## config.mk

```make
export PLATFORM = ihp-sg13g2
export DESIGN_NAME = multicycle_ctrl
export DESIGN_NICKNAME = d
export VERILOG_FILES = /design/src/rtl/rv_ctrl_pkg.sv /design/src/rtl/multicycle_ctrl_decode.sv /design/src/rtl/multicycle_ctrl.sv
export SDC_FILE = /design/constraint.sdc
export NUM_CORES = 1
export LEC_CHECK = 0
export BUFFER_PORTS_ARGS = -buffer_cell sg13g2_buf_2
export CELL_PAD_IN_SITES_DETAIL_PLACEMENT = 0
export CELL_PAD_IN_SITES_GLOBAL_PLACEMENT = 2
export CORE_ASPECT_RATIO = 0.8
export CORE_MARGIN = 22
export CORE_UTILIZATION = 31
export DETAILED_ROUTE_END_ITERATION = 7
export HOLD_SLACK_MARGIN = 0.15
export PLACE_DENSITY = 0.86
export RECOVER_POWER = 100
export SLEW_MARGIN = 20
export SYNTH_ARGS = -nofsm -noshare
export SYNTH_HDL_FRONTEND = slang
export SYNTH_HIERARCHICAL = 1
export SYNTH_SLANG_ARGS = --single-unit
```

## constraint.sdc

```tcl
create_clock -name clk -period 1.7 [get_ports clk]
set_clock_uncertainty 0.2 [all_clocks]
set_input_delay 0.34 -clock clk [delete_from_list [all_inputs] [get_ports clk]]
set_output_delay 0.34 -clock clk [all_outputs]
set_load 0.05 [all_outputs]
```

## src/rtl/rv_ctrl_pkg.sv

```systemverilog
// Shared control definitions for the multi-cycle RV32I core:
// opcodes, FSM state encoding, datapath select encodings.
package rv_ctrl_pkg;

  localparam logic [6:0] R_TYPE = 7'b0110011;
  localparam logic [6:0] I_TYPE = 7'b0010011;
  localparam logic [6:0] I_LOAD = 7'b0000011;
  localparam logic [6:0] S_TYPE = 7'b0100011;
  localparam logic [6:0] B_TYPE = 7'b1100011;
  localparam logic [6:0] JAL    = 7'b1101111;
  localparam logic [6:0] JALR   = 7'b1100111;
  localparam logic [6:0] LUI    = 7'b0110111;
  localparam logic [6:0] AUIPC  = 7'b0010111;

  typedef enum logic [4:0] {
    S_IDLE, S_FETCH, S_DECODE, S_EXEC_R,
    S_EXEC_I, S_ADDR, S_MEM_RD, S_WB_MEM,
    S_MEM_WR, S_WB_ALU, S_BRANCH, S_JAL,
    S_JALR_A, S_JALR_L, S_LUI, S_AUIPC,
    S_TRAP
  } state_e;

  typedef enum logic [1:0] {
    A_PC, A_RS1, A_OLDPC, A_ZERO
  } alu_a_e;

  typedef enum logic [1:0] {
    B_RS2, B_IMM, B_FOUR, B_RSVD
  } alu_b_e;

  typedef enum logic [1:0] {
    OP_ADD, OP_CMP, OP_FUNC, OP_RSVD
  } alu_op_e;

  typedef enum logic [1:0] {
    WB_ALUOUT, WB_MDR, WB_PC, WB_RSVD
  } wb_sel_e;

  typedef struct packed {
    logic    pc_we;
    logic    pc_sel;
    logic    oldpc_we;
    logic    ir_we;
    logic    mem_req;
    logic    mem_we;
    logic    addr_sel;
    alu_a_e  alu_a_sel;
    alu_b_e  alu_b_sel;
    alu_op_e alu_op;
    logic    rf_we;
    wb_sel_e wb_sel;
    logic    retire;
    logic    illegal;
  } ctrl_t;

endpackage

```

## src/rtl/multicycle_ctrl_decode.sv

```systemverilog
// ctrl_out_decode: state + mem_ready/br_taken -> datapath controls.
// Ports: state_i, mem_ready_i, br_taken_i in; ctrl_o bundle out.
module ctrl_out_decode
  import rv_ctrl_pkg::*;
(
  input  state_e state_i,
  input  logic   mem_ready_i,
  input  logic   br_taken_i,
  output ctrl_t  ctrl_o
);

  always_comb begin
    ctrl_o = '0;
    unique case (state_i)
      S_FETCH: begin
        ctrl_o.mem_req   = 1'b1;
        ctrl_o.oldpc_we  = 1'b1;
        ctrl_o.alu_a_sel = A_PC;
        ctrl_o.alu_b_sel = B_FOUR;
        ctrl_o.ir_we     = mem_ready_i;
        ctrl_o.pc_we     = mem_ready_i;
      end
      S_DECODE: begin
        ctrl_o.alu_a_sel = A_OLDPC;
        ctrl_o.alu_b_sel = B_IMM;
      end
      S_EXEC_R: begin
        ctrl_o.alu_a_sel = A_RS1;
        ctrl_o.alu_b_sel = B_RS2;
        ctrl_o.alu_op    = OP_FUNC;
      end
      S_EXEC_I: begin
        ctrl_o.alu_a_sel = A_RS1;
        ctrl_o.alu_b_sel = B_IMM;
        ctrl_o.alu_op    = OP_FUNC;
      end
      S_LUI: begin
        ctrl_o.alu_a_sel = A_ZERO;
        ctrl_o.alu_b_sel = B_IMM;
      end
      S_AUIPC: begin
        ctrl_o.alu_a_sel = A_OLDPC;
        ctrl_o.alu_b_sel = B_IMM;
      end
      S_WB_ALU: begin
        ctrl_o.rf_we  = 1'b1;
        ctrl_o.wb_sel = WB_ALUOUT;
        ctrl_o.retire = 1'b1;
      end
      S_ADDR, S_JALR_A: begin
        ctrl_o.alu_a_sel = A_RS1;
        ctrl_o.alu_b_sel = B_IMM;
      end
      S_MEM_RD: begin
        ctrl_o.mem_req  = 1'b1;
        ctrl_o.addr_sel = 1'b1;
      end
      S_WB_MEM: begin
        ctrl_o.rf_we  = 1'b1;
        ctrl_o.wb_sel = WB_MDR;
        ctrl_o.retire = 1'b1;
      end
      S_MEM_WR: begin
        ctrl_o.mem_req  = 1'b1;
        ctrl_o.mem_we   = 1'b1;
        ctrl_o.addr_sel = 1'b1;
        ctrl_o.retire   = mem_ready_i;
      end
      S_BRANCH: begin
        ctrl_o.alu_a_sel = A_RS1;
        ctrl_o.alu_b_sel = B_RS2;
        ctrl_o.alu_op    = OP_CMP;
        ctrl_o.pc_sel    = 1'b1;
        ctrl_o.pc_we     = br_taken_i;
        ctrl_o.retire    = 1'b1;
      end
      S_JAL, S_JALR_L: begin
        ctrl_o.rf_we  = 1'b1;
        ctrl_o.wb_sel = WB_PC;
        ctrl_o.pc_we  = 1'b1;
        ctrl_o.pc_sel = 1'b1;
        ctrl_o.retire = 1'b1;
      end
      S_TRAP: ctrl_o.illegal = 1'b1;
      default: ctrl_o = '0;
    endcase
  end

endmodule

```

## src/rtl/multicycle_ctrl.sv

```systemverilog
// Multi-cycle RV32I control FSM: sequences one instruction at a time.
// In: clk, rst_n, opcode, br_taken, mem_ready. Out: datapath controls.
module multicycle_ctrl
  import rv_ctrl_pkg::*;
(
  input  logic       clk,
  input  logic       rst_n,
  input  logic [6:0] opcode,
  input  logic       br_taken,
  input  logic       mem_ready,
  output logic       pc_we,
  output logic       pc_sel,
  output logic       oldpc_we,
  output logic       ir_we,
  output logic       mem_req,
  output logic       mem_we,
  output logic       addr_sel,
  output logic [1:0] alu_a_sel,
  output logic [1:0] alu_b_sel,
  output logic [1:0] alu_op,
  output logic       rf_we,
  output logic [1:0] wb_sel,
  output logic       retire,
  output logic       illegal
);

  state_e state_q, state_d;
  ctrl_t  ctrl;

  always_ff @(posedge clk) begin
    if (!rst_n) state_q <= S_IDLE;
    else        state_q <= state_d;
  end

  always_comb begin
    state_d = state_q;
    unique case (state_q)
      S_IDLE:   state_d = S_FETCH;
      S_FETCH:  if (mem_ready) state_d = S_DECODE;
      S_DECODE: begin
        case (opcode)
          R_TYPE:         state_d = S_EXEC_R;
          I_TYPE:         state_d = S_EXEC_I;
          I_LOAD, S_TYPE: state_d = S_ADDR;
          B_TYPE:         state_d = S_BRANCH;
          JAL:            state_d = S_JAL;
          JALR:           state_d = S_JALR_A;
          LUI:            state_d = S_LUI;
          AUIPC:          state_d = S_AUIPC;
          default:        state_d = S_TRAP;
        endcase
      end
      S_EXEC_R, S_EXEC_I,
      S_LUI, S_AUIPC: state_d = S_WB_ALU;
      // IR still holds the opcode: only loads/stores reach here
      S_ADDR: state_d = (opcode == I_LOAD) ? S_MEM_RD
                                          : S_MEM_WR;
      S_MEM_RD: if (mem_ready) state_d = S_WB_MEM;
      S_MEM_WR: if (mem_ready) state_d = S_FETCH;
      S_JALR_A: state_d = S_JALR_L;
      S_WB_ALU, S_WB_MEM, S_BRANCH,
      S_JAL, S_JALR_L: state_d = S_FETCH;
      S_TRAP:   state_d = S_TRAP;
      default:  state_d = S_IDLE;
    endcase
  end

  ctrl_out_decode u_dec (
    .state_i     (state_q),
    .mem_ready_i (mem_ready),
    .br_taken_i  (br_taken),
    .ctrl_o      (ctrl)
  );

  assign pc_we     = ctrl.pc_we;
  assign pc_sel    = ctrl.pc_sel;
  assign oldpc_we  = ctrl.oldpc_we;
  assign ir_we     = ctrl.ir_we;
  assign mem_req   = ctrl.mem_req;
  assign mem_we    = ctrl.mem_we;
  assign addr_sel  = ctrl.addr_sel;
  assign alu_a_sel = ctrl.alu_a_sel;
  assign alu_b_sel = ctrl.alu_b_sel;
  assign alu_op    = ctrl.alu_op;
  assign rf_we     = ctrl.rf_we;
  assign wb_sel    = ctrl.wb_sel;
  assign retire    = ctrl.retire;
  assign illegal   = ctrl.illegal;

endmodule

```

==> flow_metrics.py, run 1 <==
metrics = {
    "run_status": {
        "status": "finished, final reports clean",
    },
    "global_routing": {
        "grt_usage_pct": 4.01,
        "grt.overflow.total": 0,
        "grt_max_degree": 9,
        "grt_pass1_wl_um": 6340,
        "grt_pass1_vias": 1036,
        "grt_antenna_before_repair": 0,
    },
    "critical_path": {
        "crit_required_ns": 1.16,
        "startpoint": "state_q[0]$_SDFFE_PN0P_",
        "cp.arrival_ns": 1.08,
        "r2r_end": "state_q[2]$_SDFFE_PN0P_",
        "endpoint_kind": "output port",
        "r2r_start": "state_q[2]$_SDFFE_PN0P_",
        "cp-endpoint": "pc_we",
        "path_class": "reg -> out",
        "worstPathMaxFanout": 8,
        "worstRegToRegCells": 5,
        "rrSetupSlack_ns": 0.21,
        "start_kind": "flop",
    },
    "final_layout": {
        "n_fill_cell": 364,
        "final_cell_mix": "buf_1 (23), buf_2 (19), nor2_1 (14)",
        "layout-drive-gt1-share_pct": 20.9,
        "top_register": "state_q",
        "synthToLayoutAreaGrowth_pct": 14.7,
        "largest_reg_flops": 5,
        "top_regs": "state_q: 5 flops",
        "layout_commonest_cell": "buf_1",
        "nets": 189,
        "diodes": 0,
    },
    "pwr": {
        "cellPowerDensity_nw_per_um2": 308,
        "total_power_w": 0.000581,
        "p_leak_nw": 212,
        "ir_drop_mv": 0.623,
    },
    "place": {
        "pre_cts_slack_ns": 0.202,
        "port_buffers": 28,
        "place_congestion": 0.504,
        "hpwl_um": 3290,
    },
    "sta": {
        "drv_slew": 0,
        "finalHoldViolCount": 0,
        "final.period_utilization_pct": 95.1,
        "post-route-min-period_ns": 1.62,
        "setup_slack_ns": 0.0831,
        "rsz0062_at_grt": "no",
        "fmax_ghz": 0.618,
        "drv_fanout": 0,
        "fin_tns_setup_ns": 0,
        "finalSetupViolCount": 0,
        "worst_pin_slew_ns": 0.230,
        "slew_headroom_pct": 90.8,
    },
    "floorplan": {
        "start_util_pct": 31.5,
        "die-area_um2": 13700,
        "tap_cells": 0,
        "fp.dieW_um": 125,
        "die_h_um": 109,
        "core_um2": 5210,
        "rows": 17,
        "pin_count": 29,
    },
    "logic_synthesis": {
        "post-synth-top-area-cell": "dfrbpq_1",
        "synth_top_area_share_pct": 14.9,
        "ys_seq_area_share_pct": 14.9,
        "netlist_instances": 136,
        "synth_top_cells_by_area": "dfrbpq_1 (15%), buf_8 (7.2%), nand2b_1 (6.6%)",
        "yosysWarningCount": 4,
        "ys.flop_type": "dfrbpq_1",
        "synth_area_per_cell_um2": 12.1,
        "synth_area_um2": 1640,
        "yosys_register_bits": 5,
        "synth_cell_types": 35,
    },
    "hold_path": {
        "min_from": "state_q[0]$_SDFFE_PN0P_",
        "hp-class": "reg -> reg",
    },
    "clock_tree": {
        "cts_made_buffers": 3,
        "cts_sinks": 5,
        "cts_max_level": 1,
        "clock-root-buffer": "buf_4",
        "cts_buffer_depth": 2,
        "postCtsSetupBuffers": 0,
        "clk_pin_slew_ns": 0.03,
        "tritoncts": "done",
        "worstSkewPairLatency_ns": 0.16,
    },
    "route": {
        "drt_iter0_drc": 48,
        "num_vias": 1059,
        "drt_first_pass_iters": 4,
        "via_per_inst": 5.98,
        "drtAntennaViolNets": 0,
        "wl_um": 3950,
        "wl_per_cell_um": 22.3,
        "drcViolationCount": 0,
    },
    "run": {
        "drv_cap": 0,
    },
}
-- stage by stage --
stage / instance area (um2) / std cells / hold WS [ns] / utilization, %
final: 1880 / 177 / 0.228 / 36.1
after global routing: 1880 / 177 / 0.271 / 36.1
after global placement: 1830 / 172 / 0.259 / 35.1
after floorplan: 1680 / 140 / 0.167 / -
after CTS: 1890 / 177 / 0.275 / 36.3
after detailed placement: 1830 / 172 / 0.294 / 35.1
-- cells by family (layout without fill, tap and decap cells) --
kind of cell	Yosys count	after routing	share of synthesized area, %
and+or+nand+nor	79	79	47.8
AOI/OAI and AO/OA	26	26	16.1
buffers and inverters	20	57	16.2
xor gates and xnor gates	5	5	4.42
DFF	5	5	14.9
other	1	5	0.442
-- synthesized netlist by cell type (2+ instances only) --
master / count
nor2_1: 14
nor4_2: 3
a221oi_1: 4
or2_1: 3
buf_8: 5
a21oi_1: 8
nand2b_1: 12
inv_1: 8
and4_1: 2
and2_1: 3
nand3_1: 4
nor3_1: 8
nand2_1: 6
a22oi_1: 4
nand4_1: 2
or3_1: 3
o21ai_1: 10
or2_2: 2
xnor2_1: 3
xor2_1: 2
buf_1: 2
nor2b_1: 6
dfrbpq_1: 5
nor4_1: 4
and3_1: 2
buf_4: 2
-- final cells by class --
class	count	area, um2	share of cell area [%]
multi-input cells	110	1130	59.8
clock inverters	1	5.44	0.289
flip-flops and latches	5	250	13.3
tie cells	5	36.3	1.93
repair buffers	44	370	19.7
clock buffers	3	43.5	2.31
inverters	9	50.8	2.70
-- power breakdown --
part | total, W | internal, W | switching, W
Combinational | 0.000288 | 0.000100 | 0.000187
Clock | 0.0000995 | 0.0000660 | 0.0000333
Sequential | 0.000194 | 0.000178 | 0.0000162
-- worst min-delay path by stage --
| stage | to | slack, ns | cells past startpoint |
|---|---|---|---|
| finish | state_q[4]$_SDFFE_PN0P_ | 0.23 | 2 |
| global route | state_q[4]$_SDFFE_PN0P_ | 0.27 | 2 |
| CTS | state_q[0]$_SDFFE_PN0P_ | 0.27 | 4 |
| detailed placement | state_q[4]$_SDFFE_PN0P_ | 0.29 | 2 |
| global placement | state_q[4]$_SDFFE_PN0P_ | 0.26 | 2 |
| floorplan | state_q[2]$_SDFFE_PN0P_ | 0.17 | 2 |
-- critical path, stage by stage (launching register included) --
cell,delay [ns]
dfrbpq_2,0.22
buf_2,0.12
nor2_1,0.11
and3_2,0.18
and2_1,0.09
or3_2,0.08
buf_4,0.12
-- per-layer routing --
metal | global-route usage (%) | vias up | routed length (um) | share of wire (%)
Metal5 | 0 | - | 0 | 0
Metal4 | 0 | 0 | 144 | 3.6
Metal3 | 5.27 | 36 | 1540 | 39
Metal2 | 11.5 | 464 | 2260 | 57
Metal1 | - | 559 | - | -
-- repair_timing --
action | CTS | global route
hold buffers | 1 | 0
gates resized for setup | 0 | 4
setup endpoints to repair | 0 | 3
endpoints found under the hold margin | 1 | 0
(Power assumes the default switching activity.)
==> run 2, diff against run 1 <==
Settings changed: CORE_UTILIZATION 31 to 29, PLACE_DENSITY 0.86 to 0.84, SYNTH_HIERARCHICAL 1 to default.
==> run 2 against run 1 <==
Against the previous run: first-iteration DRC count up 44%; non-clock buffer count unchanged; maximum frequency up 0.18%; critical path depth unchanged; routed wire length up 6.6%; hold slack worse by 0.061 ns; critical endpoint is now pc_sel; highest routed layer unchanged.
==> flow_metrics.py, run 2 <==
metrics = {
    "run_status": {
        "status": "finished, final reports clean",
    },
    "critical_path": {
        "endpoint_kind": "output port",
        "slowest_delay_ns": 0.24,
        "path_class": "reg -> out",
        "start_kind": "flop",
        "crit_chain": "buf_2, nand2_1, nand2_1, and4_1, or2_1, buf_2",
        "worstPathMaxFanout": 7,
        "cp.arrival_ns": 1.07,
        "worstRegToRegCells": 6,
        "r2r_end": "state_q[0]$_SDFFE_PN0P_",
        "rrSetupSlack_ns": 0.27,
        "r2r_start": "state_q[2]$_SDFFE_PN0P_",
        "crit_buf_inv": 2,
        "startpoint": "state_q[1]$_SDFFE_PN0P_",
        "slowest_stage": "dfrbpq_1",
        "cp_top_family": "simple AND/OR/NAND/NOR gates",
        "crit_required_ns": 1.16,
    },
    "hold_path": {
        "min_from": "rst_n",
        "holdPathEnd": "state_q[0]$_SDFFE_PN0P_",
        "hp-class": "in -> reg",
        "hold_depth": 3,
    },
    "sta": {
        "drv_fanout": 0,
        "final.period_utilization_pct": 94.9,
        "fmax_ghz": 0.620,
        "drv_slew": 0,
        "setup_slack_ns": 0.0859,
        "post-route-min-period_ns": 1.61,
        "finalSetupViolCount": 0,
        "worst_pin_slew_ns": 0.230,
        "slew_headroom_pct": 90.8,
        "finalHoldViolCount": 0,
    },
    "global_routing": {
        "grt.overflow.total": 0,
        "grt_pass1_vias": 1133,
        "grt_pass1_wl_um": 6720,
        "top_usage_layer": "Metal2",
        "grt_use_metal2_pct": 10.9,
        "grt_antenna_before_repair": 0,
        "metal3_usage_pct": 6.78,
        "grt_usage_pct": 4.31,
        "grt_max_degree": 9,
        "grt.metal4_usage_pct": 0,
    },
    "route": {
        "wl_metal3_um": 1790,
        "via_per_inst": 6.14,
        "metal2Wirelength_um": 2370,
        "num_vias": 1111,
        "drt_first_pass_iters": 4,
        "drtAntennaViolNets": 0,
        "drcViolationCount": 0,
        "drt_iter0_drc": 69,
        "wl_per_cell_um": 23.3,
        "wl_metal4_um": 55,
        "wl_um": 4210,
    },
    "logic_synthesis": {
        "synth_common_cells": "a21oi_1 (15), nor2_1 (15), inv_1 (10), nand2_1 (10), o21ai_1 (9)",
        "yosys_register_bits": 5,
        "post-synth-top-area-cell": "dfrbpq_1",
        "yosysWarningCount": 1,
        "synth_cell_types": 28,
        "ys_seq_area_share_pct": 16.5,
        "ys.flop_type": "dfrbpq_1",
        "synth_top_area_share_pct": 16.5,
        "synth_area_um2": 1490,
        "netlist_instances": 137,
        "synth_area_per_cell_um2": 10.8,
        "synth_top_cells_by_area": "dfrbpq_1 (16%), a21oi_1 (9.2%), a221oi_1 (7.8%)",
    },
    "clock_tree": {
        "tritoncts": "done",
        "clk_pin_slew_ns": 0.03,
        "cts_made_buffers": 3,
        "cts_sinks": 5,
        "worstSkewPairLatency_ns": 0.16,
        "clock-root-buffer": "buf_4",
        "cts_hold_buffers": 0,
        "cts_max_level": 1,
        "cts_buffer_depth": 2,
    },
    "place": {
        "hpwl_um": 3440,
        "pre_cts_slack_ns": 0.223,
        "place_congestion": 0.485,
        "port_buffers": 28,
        "placed_area_um2": 1810,
    },
    "final_layout": {
        "top_register": "state_q",
        "final_cell_mix": "buf_2 (25), buf_1 (16), nor2_1 (15), a21oi_1 (15), inv_1 (11)",
        "diodes": 0,
        "layout_commonest_cell": "buf_2",
        "fin_area_um2": 1890,
        "top_regs": "state_q: 5 flops",
        "nets": 193,
        "synthToLayoutAreaGrowth_pct": 27.2,
        "layout-drive-gt1-share_pct": 20.4,
        "largest_reg_flops": 5,
    },
    "floorplan": {
        "rows": 16,
        "die_h_um": 108,
        "die-area_um2": 13400,
        "pin_count": 29,
        "fp.dieW_um": 124,
        "start_util_pct": 30.8,
        "core_um2": 4820,
        "tap_cells": 0,
    },
    "pwr": {
        "ir_drop_mv": 11.9,
        "cellPowerDensity_nw_per_um2": 751,
        "p_leak_nw": 187,
    },
    "run": {
        "drv_cap": 0,
    },
}
run 2: cell types whose count changed after synthesis, sizes merged, moves of 2 or more:
cell and change:
xnor2 -3, xor2 -2, nand3b +2, a21oi +7
and3 -3, a221oi +4, nand2 +4, or3 -2
a21o +4, nand2b -6, buf -3, nor4 -4
and2 +3
run 2: timing repair:
action,4_1_cts,5_1_grt
resized for setup,0,6
setup endpoints to repair,0,6
setup buffers,0,4
run 2: worst max path at each step:
stage               to  slack [ns]  depth (start not counted)
3_5_place_dp     pc_we        0.22                          5
4_1_cts          pc_we        0.04                          5
3_3_place_gp    retire        0.24                          6
5_1_grt        mem_req      -0.003                          5
6_report        pc_sel        0.09                          6
2_1_floorplan  illegal        0.05                          3
run 2: report_power, final:
part / internal, W / switching (W)
Combinational: 0.000357 / 0.000685
Sequential: 0.000225 / 0.0000522
Clock: 0.0000660 / 0.0000346
run 2: worst register-to-register path: cells and delay by family (launching register included):
family	cells	stage delay, ns
flops	1	0.23
simple gates	2	0.29
buf+inv	2	0.26
compound gates	2	0.30
run 2: cell families (layout without fill, tap and decap cells):
kind of cell | count (synthesis) | count (layout) | synth area share [%]
simple gates | 73 | 73 | 44.9
other cells | 1 | 5 | 0.488
flops | 5 | 5 | 16.5
compound gates | 40 | 40 | 28.8
buf+inv | 18 | 58 | 9.28
run 2: area by class of cell:
cell class,instances,area [um2]
Clock buffer,3,43.5
Clock inverter,1,5.44
Fill cell,342,2930
Inverter,10,54.4
Multi-Input combinational cell,113,1110
Sequential cell,5,247
Tie cell,5,36.3
Timing Repair Buffer,44,396
run 2: stage by stage:
| stage | total power, W | std cells | hold WS [ns] | setup TNS [ns] | utilization, % |
|---|---|---|---|---|---|
| final | 0.00142 | 181 | 0.167 | 0 | 39.2 |
| after global routing | 0.00152 | 181 | 0.165 | -0.00337 | 39.2 |
| after CTS | 0.00140 | 177 | 0.159 | 0 | 38.5 |
| after detailed placement | 0.00129 | 173 | 0.291 | 0 | 37.5 |
| after global placement | 0.00129 | 173 | 0.278 | 0 | 37.5 |
| after floorplan | 0.00101 | 141 | 0.223 | 0 | - |
run 2: layer usage:
| layer | vias up | share of wire [%] |
|---|---|---|
| Metal5 | - | 0 |
| Metal4 | 0 | 1.3 |
| Metal3 | 16 | 42 |
| Metal2 | 523 | 56 |
| Metal1 | 572 | - |
==> run 3, diff against run 2 <==
Clock period 1.7 ns to 1.8 ns, I/O delays scaled along.
==> run 3 against run 2 <==
Against the previous run: combinational power down 11%; count of clock-buffer cells in the layout unchanged; core utilization down 1.8 points; via count down 3.3%; global-route usage about the same; die area unchanged; flip-flop and latch count unchanged; largest cell class unchanged; worst setup slack better by 0.0052 ns; register-to-register slack better by 0.08 ns; critical endpoint unchanged; sequential power down 7.6%; sequential share of layout area up 0.53 points.
==> flow_metrics.py, run 3 (synthesis results as in run 2) <==
metrics = {
    "run_status": {
        "status": "finished, final reports clean",
    },
    "sta": {
        "slew_headroom_pct": 90.9,
        "fin_tns_setup_ns": 0,
        "post-route-min-period_ns": 1.71,
        "drv_fanout": 0,
        "rsz0062_at_grt": "no",
        "finalSetupViolCount": 0,
        "finalHoldViolCount": 0,
        "final.period_utilization_pct": 94.9,
        "drv_slew": 0,
        "worst_pin_slew_ns": 0.229,
        "fmax_ghz": 0.585,
    },
    "route": {
        "metal2Wirelength_um": 2340,
        "wl_metal3_um": 1690,
        "drtAntennaViolNets": 0,
        "highest_layer": "Metal4",
        "num_vias": 1074,
        "wl_per_cell_um": 23.6,
        "via_per_inst": 6.10,
        "wl_um": 4150,
        "drt_first_pass_iters": 4,
        "drcViolationCount": 0,
        "wl_metal4_um": 112,
        "drt_iter0_drc": 47,
    },
    "clock_tree": {
        "cts_made_buffers": 3,
        "cts_resized": 0,
        "postCtsSetupBuffers": 0,
        "cts_max_level": 1,
        "clock-root-buffer": "buf_4",
        "clk_pin_slew_ns": 0.03,
        "cts_hold_buffers": 0,
        "tritoncts": "done",
        "cts_buffer_depth": 2,
        "cts_sinks": 5,
        "worstSkewPairLatency_ns": 0.16,
    },
    "critical_path": {
        "worstPathMaxFanout": 8,
        "endpoint_kind": "output port",
        "path_class": "reg -> out",
        "start_kind": "flop",
        "worstRegToRegCells": 6,
        "cp.arrival_ns": 1.15,
        "crit_required_ns": 1.24,
    },
    "floorplan": {
        "core_um2": 4820,
        "rows": 16,
        "die-area_um2": 13400,
        "tap_cells": 0,
        "start_util_pct": 30.8,
        "pin_count": 29,
        "die_h_um": 108,
        "fp.dieW_um": 124,
    },
    "hold_path": {
        "hold_depth": 3,
        "hp-class": "in -> reg",
    },
    "final_layout": {
        "synthToLayoutAreaGrowth_pct": 21.4,
        "n_fill_cell": 362,
        "final_cell_mix": "buf_1 (21), buf_2 (18), nor2_1 (15), a21oi_1 (15), inv_1 (11)",
        "top_regs": "state_q: 5 flops",
        "top_register": "state_q",
        "layout-drive-gt1-share_pct": 14.2,
        "fin_util_pct": 37.4,
        "layout_commonest_cell": "buf_1",
        "stdcell_count": 176,
        "nets": 188,
        "largest_reg_flops": 5,
        "diodes": 0,
    },
    "place": {
        "hpwl_um": 3560,
        "port_buffers": 28,
        "place_congestion": 0.484,
        "dpl.cell_count": 172,
    },
    "global_routing": {
        "grt_pass1_wl_um": 6700,
        "grt_usage_pct": 4.28,
        "grt_antenna_before_repair": 0,
        "grt_max_degree": 9,
        "grt_pass1_vias": 1095,
        "grt.overflow.total": 0,
    },
    "pwr": {
        "cellPowerDensity_nw_per_um2": 703,
        "ir_drop_mv": 11.0,
        "p_leak_nw": 187,
    },
    "run": {
        "drv_cap": 0,
    },
}
==> run 3: area by class of cell <==
type,instances,area [um2],area share (%)
clock buffers,3,43.5,2.41
tie cells,5,36.3,2.01
multi-input cells,113,1100,61.2
flip-flops and latches,5,245,13.6
repair buffers,39,316,17.5
clock inverters,1,5.44,0.302
inverters,10,54.4,3.02
==> run 3: critical path, stage by stage (launching register included) <==
cell,delay (ns)
dfrbpq_1,0.23
buf_1,0.14
nand2b_1,0.14
nand2_1,0.08
and4_1,0.18
or2_1,0.07
buf_2,0.14
==> run 3: path summary, 6_finish.rpt <==
kind | startpoint | endpoint | slack, ns
worst min register to register | state_q[4]$_SDFFE_PN0P_ | state_q[2]$_SDFFE_PN0P_ | 0.26
worst min-delay path | rst_n | state_q[0]$_SDFFE_PN0P_ | 0.18
worst max-delay path | state_q[1]$_SDFFE_PN0P_ | pc_sel | 0.09
worst max register to register | state_q[3]$_SDFFE_PN0P_ | state_q[3]$_SDFFE_PN0P_ | 0.35
==> run 3: stage by stage <==
| stage | power (W) | hold slack (ns) | worst slack, ns | cell area [um2] |
|---|---|---|---|---|
| CTS | 0.00129 | 0.180 | 0.103 | 1820 |
| finish | 0.00127 | 0.181 | 0.0911 | 1800 |
| global route | 0.00135 | 0.196 | 0.0199 | 1800 |
| floorplan | 0.000952 | 0.243 | 0.126 | 1520 |
| global placement | 0.00120 | 0.254 | 0.306 | 1770 |
| detailed placement | 0.00120 | 0.247 | 0.274 | 1770 |
==> run 3: routing by layer <==
| metal | global-route usage [%] | vias up |
|---|---|---|
| Metal1 | - | 563 |
| Metal2 | 11.2 | 470 |
| Metal3 | 6.49 | 41 |
| Metal4 | 0 | 0 |
| Metal5 | 0 | - |
==> run 3: power breakdown <==
part | internal [W] | total (W) | switching, W
Clock | 0.0000623 | 0.0000918 | 0.0000294
Sequential | 0.000210 | 0.000256 | 0.0000457
Combinational | 0.000283 | 0.000921 | 0.000638
Total | 0.000555 | 0.00127 | 0.000713
